$ cat config.mk
export PLATFORM = ihp-sg13g2
export DESIGN_NAME = ifid_stall_latch
export DESIGN_NICKNAME = d
export VERILOG_FILES = /design/src/rtl/cpu_types_pkg.sv /design/src/rtl/stall_timer.sv /design/src/rtl/ifid_stall_latch.sv
export SDC_FILE = /design/constraint.sdc
export NUM_CORES = 1
export LEC_CHECK = 0
export ABC_AREA = 1
export ABC_CLOCK_PERIOD_IN_PS = 1900
export BUFFER_PORTS_ARGS = -buffer_cell sg13g2_buf_2
export CORE_ASPECT_RATIO = 0.75
export CORE_MARGIN = 18
export CORE_UTILIZATION = 53
export DETAILED_ROUTE_END_ITERATION = 8
export PLACE_DENSITY = 0.92
export SLEW_MARGIN = 20
export SYNTH_ARGS = -nofsm -noshare
export SYNTH_HDL_FRONTEND = slang
export SYNTH_SLANG_ARGS = --single-unit
$ cat constraint.sdc
create_clock -name CLK -period 1.9 [get_ports CLK]
set_input_delay 0.38 -clock CLK [delete_from_list [all_inputs] [get_ports CLK]]
set_output_delay 0.38 -clock CLK [all_outputs]
set_load 0.05 [all_outputs]
$ cat src/rtl/cpu_types_pkg.sv
// Shared CPU types for the fetch/decode boundary: state encoding, word type
// and the stall-window counter helpers.
package cpu_types_pkg;

    typedef logic [31:0] word_t;
    typedef logic [2:0]  stall_cnt_t;

    typedef enum logic [1:0] {
        RUN     = 2'd0,
        LU_HOLD = 2'd1,
        JU_FILL = 2'd2
    } ifid_state_t;

    localparam word_t NOP_INSTR = 32'h0;

    // Terminal count value for a window length, truncated to the counter width.
    function automatic stall_cnt_t cnt_of(input int unsigned value);
        return stall_cnt_t'(value);
    endfunction

endpackage

$ cat src/rtl/stall_timer.sv
// 3-bit stall window counter with clear/start/increment controls and
// terminal-compare flags for the load-use and branch windows.
module stall_timer
    import cpu_types_pkg::*;
#(
    parameter int unsigned LU_CYCLES = 2,
    parameter int unsigned JU_CYCLES = 2
) (
    input  logic       CLK,
    input  logic       nRST,
    input  logic       en,
    input  logic       clear,
    input  logic       start,
    input  logic       inc,
    output stall_cnt_t count,
    output logic       lu_term,
    output logic       ju_term
);

    localparam stall_cnt_t LU_TERM = cnt_of(LU_CYCLES);
    localparam stall_cnt_t JU_TERM = cnt_of(JU_CYCLES - 1);

    // Counter update; clear beats start beats increment, all gated by en.
    always_ff @(posedge CLK or negedge nRST) begin
        if (!nRST) begin
            count <= 3'd0;
        end else if (en) begin
            if (clear) begin
                count <= 3'd0;
            end else if (start) begin
                count <= 3'd1;
            end else if (inc) begin
                count <= count + 3'd1;
            end
        end
    end

    assign lu_term = (count == LU_TERM);
    assign ju_term = (count == JU_TERM);

endmodule

$ cat src/rtl/ifid_stall_latch.sv
// IF/ID pipeline register with load-use / branch stall sequencing, PC gating,
// ID/EX bubble request and same-cycle done pulses back to the hazard unit.
module ifid_stall_latch
    import cpu_types_pkg::*;
#(
    parameter int unsigned LU_CYCLES = 2,
    parameter int unsigned JU_CYCLES = 2
) (
    input  logic        CLK,
    input  logic        nRST,
    input  logic        advance,
    input  logic        halt,
    input  logic        flush,
    input  logic        load_use,
    input  logic        jump_use,
    input  logic [31:0] imemload,
    input  logic [31:0] npc,
    output logic [31:0] instr_id,
    output logic [31:0] npc_id,
    output logic        valid_id,
    output logic        pc_en,
    output logic        bubble_ex,
    output logic        flag_lu_done,
    output logic        flag_ju_done
);

    ifid_state_t state;
    stall_cnt_t  count;
    logic        step;
    logic        lu_term;
    logic        ju_term;
    logic        timer_clear;
    logic        timer_start;
    logic        timer_inc;

    assign step = advance & ~halt;

    stall_timer #(
        .LU_CYCLES (LU_CYCLES),
        .JU_CYCLES (JU_CYCLES)
    ) u_timer (
        .CLK     (CLK),
        .nRST    (nRST),
        .en      (step),
        .clear   (timer_clear),
        .start   (timer_start),
        .inc     (timer_inc),
        .count   (count),
        .lu_term (lu_term),
        .ju_term (ju_term)
    );

    // PC gate, bubble request, done pulses and counter controls.
    always_comb begin
        pc_en        = 1'b0;
        bubble_ex    = 1'b0;
        flag_lu_done = 1'b0;
        flag_ju_done = 1'b0;
        timer_clear  = 1'b0;
        timer_start  = 1'b0;
        timer_inc    = 1'b0;
        if (halt) begin
            pc_en = 1'b0;
        end else if (flush && advance) begin
            pc_en        = 1'b1;
            timer_clear  = 1'b1;
            flag_lu_done = (state == LU_HOLD);
            flag_ju_done = (state == JU_FILL);
        end else begin
            case (state)
                RUN: begin
                    if (load_use) begin
                        bubble_ex   = 1'b1;
                        timer_start = 1'b1;
                    end else begin
                        pc_en       = advance;
                        timer_clear = 1'b1;
                    end
                end
                LU_HOLD: begin
                    bubble_ex = 1'b1;
                    if (lu_term) begin
                        flag_lu_done = advance;
                        timer_clear  = 1'b1;
                    end else begin
                        timer_inc = 1'b1;
                    end
                end
                JU_FILL: begin
                    if (ju_term) begin
                        flag_ju_done = advance;
                        timer_clear  = 1'b1;
                    end else begin
                        timer_inc = 1'b1;
                    end
                end
                default: begin
                    timer_clear = 1'b1;
                end
            endcase
        end
    end

    // Sequencer state and IF/ID contents; only an unhalted advance moves them.
    always_ff @(posedge CLK or negedge nRST) begin
        if (!nRST) begin
            state    <= RUN;
            instr_id <= NOP_INSTR;
            npc_id   <= 32'h0;
            valid_id <= 1'b0;
        end else if (step) begin
            if (flush) begin
                state    <= RUN;
                instr_id <= NOP_INSTR;
                valid_id <= 1'b0;
            end else begin
                case (state)
                    RUN: begin
                        if (load_use) begin
                            state <= LU_HOLD;
                        end else begin
                            instr_id <= imemload;
                            npc_id   <= npc;
                            valid_id <= 1'b1;
                            if (jump_use) begin
                                state <= JU_FILL;
                            end
                        end
                    end
                    LU_HOLD: begin
                        if (lu_term) begin
                            instr_id <= imemload;
                            npc_id   <= npc;
                            valid_id <= 1'b1;
                            state    <= RUN;
                        end
                    end
                    JU_FILL: begin
                        instr_id <= NOP_INSTR;
                        valid_id <= 1'b0;
                        if (ju_term) begin
                            state <= RUN;
                        end
                    end
                    default: begin
                        state <= RUN;
                    end
                endcase
            end
        end
    end

endmodule

==> out/metrics.sh, run 1 <==
POST_CTS_RESIZED=0
DETAILED_ROUTE_DRC_ERROR_COUNT=0
LKG_PWR_nW=233
FINAL-HOLD-VIOLATION-COUNT=0
DRT-METAL2-WL_UM=7200
MAPPEDNETLISTAREA_UM2=5540
AREA_DELTA_SYNTH_FINAL_PCT=33.4
MAX-CLOCK-PATH-BUFFERS=2
MAX_FANOUT_VIOLATION_COUNT=1
PLACEMENT.IO_BUFFERS=139
TIMING_WORST_SLEW_PIN_VALUE_NS=0.300
NETS=590
CLOCK_LATENCY_NS=0.32
SYNTH.DISTINCT_CELLS=20
FIRST_PASS_GRT_WIRE_LENGTH_UM=19800
POWER_PER_CELL_AREA_nW_PER_UM2=703
WORST_PATH_CLK_SLEW_NS=0.03
CTS_TREE='done'
FMAX_GHz=0.635
WORSTSETUPENDPOINTTYPE='flip-flop'
DRT_ITER0_DRC=170
YOSYS-TOP-CELLS-AREA='sg13g2_dfrbpq_1 62%, sg13g2_nand2_1 15%, sg13g2_nand3_1 6.1%, sg13g2_o21ai_1 5.7%, sg13g2_inv_1 4.0%'
DETAILEDROUTE.FIRSTPASSITERATIONCOUNT=4
PLACEMENTROWS=23
SYNTH.YOSYS.SEQ_AREA_SHARE_PCT=61.9
START_KIND='flip-flop'
REGISTER_AREA_UM2=3430
CLOCK_SINKS=70
FILLCELLCOUNT=448
IOS=140
TAPCELL.INSERTED=0
WORSTPATHARRIVAL_NS=1.75
PERIOD_SHARE_PCT=82.9
GRT_OVERFLOW=0
RELSLEWSLACK_PCT=88.0
INITIAL_CORE_UTIL_PCT=54.2
SHARE_OF_THE_CORE_FILLED_WITH_CELLS_PCT=72.3
VDD.IR_DROP.WORST_mV=16.1
CLOCK_TREE.ROOT_CELL='sg13g2_buf_4'
POSTROUTEANTENNANETS=0
SKEW_NS=0.00338
GRT_ANTENNA_BEFORE_REPAIR=0
WORSTSETUPPATHTYPE='reg -> reg'
FINAL.MIN_CLOCK_PERIOD_NS=1.57
ROUTED-VIA-COUNT=2883
SYNTHESIS.NETS=411
ROUTED_WIRELENGTH_UM=13100
FLOORPLAN.DIE.HEIGHT_UM=125
CTS_HOLD_BUFFERS=0
ANTENNADIODECOUNT=0
MAX-CAP-VIOLATIONS=0
YOSYSWARNINGS=1
MIN_PATH_TYPE='in -> reg'
NETLIST.AREA_LEADER.SHARE_PCT=61.9
VIOLATED_CHECKS='max-fanout violations'
POST_ROUTE_CELLS_DRIVE_ABOVE_1_SHARE_PCT=31.3
FINALSETUPTNS_NS=0
NUMBER_OF_GLOBAL_ROUTE_VIAS_BEFORE_REPAIR=2849
CP_DATA_REQUIRED_TIME_NS=2.08
METAL4WIRELENGTH_UM=321
SETUP_VIOL=0
SYNTH_SEQ_CELLS=70
SYNTH_TOP_CELL_BY_AREA='sg13g2_dfrbpq_1'
CTS.HTREE.LEVELS=4
DIEWIDTH_UM=154
SYNTHESIS.INSTANCES=340
DIEAREA_UM2=19200
RUN_STATUS='finished with violations'
CTS.REPAIR_TIMING.SETUP_BUFFER_COUNT=0
DETAIL_ROUTE.VIAS_PER_CELL=5.47
GPL.FINAL_WEIGHTED_CONGESTION=0.544
FINAL-MAX-SLEW-VIOLATION-COUNT=0
TIMING.CRITICAL_PATH.FANOUT_MAX=8
DETAIL_ROUTE.WL_PER_CELL_UM=24.8
SYNTHESIS.AREA_PER_INSTANCE_UM2=16.3
COREAREA_UM2=10200
GRT_MAX_DEGREE=17
ROUTE.METAL3.WL_UM=5550
MULTI_INPUT_LOGIC_AREA_UM2=1720
DPL.HPWL_UM=10600
CTS_INSERTED_BUFFERS=17
GROUTE.USAGE.OVERALL_PCT=9.17
GRT_SETUP_UNREPAIRED='no'
TOTAL_POWER_W=0.00519
-- synthesized netlist by cell type --
master / count
sg13g2_nand4_1: 2
sg13g2_nor2_1: 5
sg13g2_buf_2: 7
sg13g2_xnor2_1: 1
sg13g2_nand2b_1: 2
sg13g2_buf_4: 3
sg13g2_inv_2: 2
sg13g2_buf_1: 7
sg13g2_nand2_2: 1
sg13g2_inv_1: 41
sg13g2_nand3b_1: 1
sg13g2_dfrbpq_1: 70
sg13g2_nor2b_2: 1
sg13g2_o21ai_1: 35
sg13g2_nand2_1: 111
sg13g2_nand3_1: 37
sg13g2_and2_1: 1
sg13g2_nor2_2: 2
sg13g2_nor3_1: 6
sg13g2_a21oi_1: 5
-- path summary, 6_finish.rpt --
check                                             start                  endpoint  slack, ns  depth (start not counted)
worst min-delay path                        imemload[8]   instr_id[8]$_DFFE_PN0P_       0.23                          3
min in group asynchronous                          nRST     npc_id[9]$_DFFE_PN0P_       0.26                          1
worst min register to register  instr_id[9]$_DFFE_PN0P_   instr_id[9]$_DFFE_PN0P_       0.29                          2
worst max register to register     state[1]$_DFFE_PN0P_    npc_id[18]$_DFFE_PN0P_       0.33                          9
worst max-delay path               state[1]$_DFFE_PN0P_    npc_id[18]$_DFFE_PN0P_       0.33                          9
max in group asynchronous                          nRST  instr_id[27]$_DFFE_PN0P_       1.13                          3
-- registers in the layout, summed over array words and instances (netlist names) --
signal and cells:
state 2, instr_id 32, valid_id 1, npc_id 32, u_timer.count 3
-- layer usage --
| layer | vias to the layer above | part of all wire, % | GRT usage, % |
|---|---|---|---|
| Metal5 | - | 0.11 | 0 |
| Metal4 | 2 | 2.5 | 0.120 |
| Metal3 | 54 | 42 | 13.8 |
| Metal2 | 1334 | 55 | 24.0 |
| Metal1 | 1493 | - | - |
-- stage by stage --
stage	instances	setup slack, ns	hold WS, ns	instance area, um2
2_1_floorplan	340	0.527	0.280	5540
6_report	527	0.326	0.229	7390
3_5_place_dp	500	0.174	0.278	6950
4_1_cts	527	0.322	0.218	7390
3_3_place_gp	498	0.284	0.274	6930
5_1_grt	527	0.197	0.206	7390
-- final cells by class --
type                    instances  share of cell area (%)
flip-flops and latches         70                    46.4
multi-input cells             210                    23.2
repair buffers                177                    21.1
clock buffers                  17                    5.30
inverters                      43                    3.22
clock inverters                10                   0.736
-- report_power, final --
part           total (W)  switching, W  internal, W
combinational    0.00143       0.00104     0.000391
clock            0.00105      0.000402     0.000648
sequential       0.00271      0.000150      0.00256
-- layout by cell type, fill, tap and decap left out --
master / synthesis / routed
sg13g2_buf_4: 3 / 2
sg13g2_nand3b_1: 1 / 1
sg13g2_and2_1: 1 / 1
sg13g2_nand2_1: 111 / 111
sg13g2_inv_1: 41 / 51
sg13g2_buf_8: 0 / 17
sg13g2_dfrbpq_1: 70 / 70
sg13g2_xnor2_1: 1 / 1
sg13g2_nor2_2: 2 / 2
sg13g2_nor3_1: 6 / 6
sg13g2_nor2b_2: 1 / 1
sg13g2_nand3_1: 37 / 37
sg13g2_buf_1: 7 / 35
sg13g2_buf_2: 7 / 140
sg13g2_o21ai_1: 35 / 35
sg13g2_nor2_1: 5 / 5
sg13g2_nand2_2: 1 / 1
sg13g2_inv_2: 2 / 2
sg13g2_nand2b_1: 2 / 2
sg13g2_nand4_1: 2 / 2
sg13g2_a21oi_1: 5 / 5
-- worst max-delay path, cell delays in order, from the launching register on --
cell and delay, ns:
sg13g2_dfrbpq_1 0.25, sg13g2_inv_1 0.08, sg13g2_nand3_1 0.09, sg13g2_nand3_1 0.13, sg13g2_nor2_2 0.16, sg13g2_nand2_1 0.25, sg13g2_buf_8 0.15, sg13g2_buf_4 0.07
sg13g2_buf_1 0.13, sg13g2_o21ai_1 0.13
-- logic make-up (layout without fill, tap and decap cells) --
family,after synthesis,count (layout),share of synthesized area (%)
buffers and inverters,60,247,7.14
flip-flops,70,70,61.9
AND/OR/NAND/NOR,169,169,24.2
XOR/XNOR,1,1,0.262
AO/OA/AOI/OAI,40,40,6.55
(Power assumes the default switching activity.)
==> run 2: changes to the inputs <==
--- a/config.mk
+++ b/config.mk
@@ -6,13 +6,13 @@
 export NUM_CORES = 1
 export LEC_CHECK = 0
 export ABC_AREA = 1
-export ABC_CLOCK_PERIOD_IN_PS = 1900
+export ABC_CLOCK_PERIOD_IN_PS = 1700
 export BUFFER_PORTS_ARGS = -buffer_cell sg13g2_buf_2
 export CORE_ASPECT_RATIO = 0.75
 export CORE_MARGIN = 18
-export CORE_UTILIZATION = 53
+export CORE_UTILIZATION = 49
 export DETAILED_ROUTE_END_ITERATION = 8
-export PLACE_DENSITY = 0.92
+export PLACE_DENSITY = 0.86
 export SLEW_MARGIN = 20
 export SYNTH_ARGS = -nofsm -noshare
 export SYNTH_HDL_FRONTEND = slang
==> constraint.sdc (replaced) <==
create_clock -name CLK -period 1.7 [get_ports CLK]
set_input_delay 0.34 -clock CLK [delete_from_list [all_inputs] [get_ports CLK]]
set_output_delay 0.34 -clock CLK [all_outputs]
set_load 0.05 [all_outputs]
==> out/metrics.sh, run 2 (same netlist as run 1, synthesis figures left out) <==
RUN_STATUS='finished with violations'
VIOLATED_CHECKS='max-fanout violations'
GPL.FINAL_WEIGHTED_CONGESTION=0.553  # +1.8%
DETAIL_ROUTE.VIAS_PER_CELL=5.19  # -5.1%
GRT_SETUP_UNREPAIRED='no'
WORST_PATH_CLK_SLEW_NS=0.03  # about the same
WORSTSETUPPATHTYPE='reg -> out'
POST_ROUTE_CELLS_DRIVE_ABOVE_1_SHARE_PCT=32.9  # +1.6 points
GROUTE.USAGE.OVERALL_PCT=8.00  # -1.2 points
MAX_FANOUT_VIOLATION_COUNT=1  # unchanged
TIMING_WORST_SLEW_PIN_VALUE_NS=0.298  # -0.00281 ns
POST-ROUTE-CELL-AREA_UM2=7390  # about the same
DIEWIDTH_UM=159  # +3.1%
WORSTSETUPENDPOINTTYPE='output pin'
LAYOUT.CELLS.MOST_COMMON_LIST='148 x sg13g2_buf_2, 111 x sg13g2_nand2_1, 70 x sg13g2_dfrbpq_1'
FF2FF_SETUP_SLACK_NS=0.34  # about the same
PLACEMENT.IO_BUFFERS=139  # unchanged
COREAREA_UM2=11100  # +8.6%
INITIAL_CORE_UTIL_PCT=49.9  # -4.3 points
NETS=589  # -0.17%
GRT_ANTENNA_BEFORE_REPAIR=0  # unchanged
CLOCK_TREE.ROOT_CELL='sg13g2_buf_4'
PERIOD_SHARE_PCT=86.2
FINALSETUPTNS_NS=0  # unchanged
DETAIL_ROUTE.WL_PER_CELL_UM=23.1  # -6.8%
START_KIND='flip-flop'
GRT_MAX_DEGREE=17  # unchanged
CTS.REPAIR_TIMING.SETUP_BUFFER_COUNT=0  # unchanged
POST_CTS_RESIZED=0  # unchanged
FIRST_PASS_GRT_WIRE_LENGTH_UM=18400  # -7.1%
TOTAL_POWER_W=0.00576  # +11%
ANTENNADIODECOUNT=0  # unchanged
DETAILED_ROUTE_DRC_ERROR_COUNT=0  # unchanged
MIN_PATH_TYPE='in -> reg'
CP_DATA_REQUIRED_TIME_NS=1.36  # -0.72 ns
FINAL-MAX-SLEW-VIOLATION-COUNT=0  # unchanged
POSTROUTEANTENNANETS=0  # unchanged
MAX-CLOCK-PATH-BUFFERS=2  # unchanged
CTS.HTREE.LEVELS=4  # unchanged
LKG_PWR_nW=280  # +20%
MOSTFREQUENTLAYOUTCELL='sg13g2_buf_2'
DIEAREA_UM2=20300  # +6.0%
DP_SLACK_NS=0.171  # -0.00248 ns
RELSLEWSLACK_PCT=88.1  # +0.11 points
VDD.IR_DROP.WORST_mV=13.2  # -18%
PLACEMENTROWS=24  # +4.3%
WORSTPATHARRIVAL_NS=1.12  # -0.63 ns
CTS_INSERTED_BUFFERS=17  # unchanged
SETUP_VIOL=0  # unchanged
AREA_DELTA_SYNTH_FINAL_PCT=33.4  # about the same
FLOORPLAN.DIE.HEIGHT_UM=128  # +2.8%
REG.LARGEST.LIST='instr_id: 32 flops, npc_id: 32 flops, u_timer.count: 3 flops'
SKEW_NS=0.00357  # +0.000186 ns
GRT_OVERFLOW=0  # unchanged
FMAX_GHz=0.683
CELL_AREA_REPORTED_AFTER_DETAILED_PLACEMENT_UM2=6940  # about the same
IOS=140  # unchanged
CLOCK_LATENCY_NS=0.32  # about the same
POWER_PER_CELL_AREA_nW_PER_UM2=780  # +11%
DETAILEDROUTE.FIRSTPASSITERATIONCOUNT=4  # unchanged
DRT_ITER0_DRC=191  # +12%
MAX-CAP-VIOLATIONS=0  # unchanged
ROUTED-VIA-COUNT=2730  # -5.3%
DPL.HPWL_UM=10100  # -4.6%
CLOCK_SINKS=70  # unchanged
TIMING.CRITICAL_PATH.FANOUT_MAX=4  # -4
FINAL.MIN_CLOCK_PERIOD_NS=1.46
CTS_HOLD_BUFFERS=0  # unchanged
TAPCELL.INSERTED=0  # unchanged
ROUTED_WIRELENGTH_UM=12200  # -7.0%
TIMING.HOLD.WS_NS=0.189  # -0.0400 ns
FINAL-HOLD-VIOLATION-COUNT=0  # unchanged
CTS_TREE='done'
FINAL.SETUP.WORST_SLACK_NS=0.235  # -0.0905 ns
NUMBER_OF_GLOBAL_ROUTE_VIAS_BEFORE_REPAIR=2847  # -0.070%
==> run 2: where the power goes <==
part	switching, W	internal (W)
Clock	0.000435	0.000724
Combinational	0.00114	0.000440
Sequential	0.000160	0.00287
==> run 2: path summary, 6_finish.rpt <==
path / cells past startpoint / endpoint / from
min in group asynchronous: 2 / npc_id[4]$_DFFE_PN0P_ / nRST
min reg2reg: 2 / instr_id[26]$_DFFE_PN0P_ / instr_id[26]$_DFFE_PN0P_
min: 3 / instr_id[17]$_DFFE_PN0P_ / imemload[17]
max in group asynchronous: 3 / instr_id[29]$_DFFE_PN0P_ / nRST
max reg2reg: 9 / instr_id[6]$_DFFE_PN0P_ / state[1]$_DFFE_PN0P_
max: 5 / flag_ju_done / u_timer.count[0]$_DFFE_PN0P_
==> run 2: layout make-up <==
| cell class | count | area (um2) |
|---|---|---|
| fill | 553 | 3710 |
| clock buffer | 17 | 392 |
| timing repair buffer | 176 | 1560 |
| clock inverter | 10 | 54.4 |
| sequential | 70 | 3430 |
| inverter | 43 | 238 |
| multi-input combinational | 210 | 1720 |
==> run 2: metrics by stage <==
step | cells | util [%]
floorplan | 340 | -
global placement | 499 | 62.5
detailed placement | 499 | 62.5
CTS | 526 | 66.6
global route | 526 | 66.6
finish | 526 | 66.6
==> run 2: layer usage <==
layer | up-vias | part of all wire, % | wire (um) | global-route usage [%]
Metal5 | - | 0 | 0 | 0
Metal4 | 0 | 0.90 | 109 | 0
Metal3 | 27 | 41 | 5010 | 12.1
Metal2 | 1205 | 58 | 7040 | 21.3
Metal1 | 1498 | - | - | -
==> run 2: critical path, cell delays in order, from the launching register on <==
cell,delay (ns)
sg13g2_dfrbpq_1,0.21
sg13g2_inv_1,0.08
sg13g2_nor3_1,0.16
sg13g2_nor2_1,0.09
sg13g2_nor3_1,0.10
sg13g2_buf_2,0.17
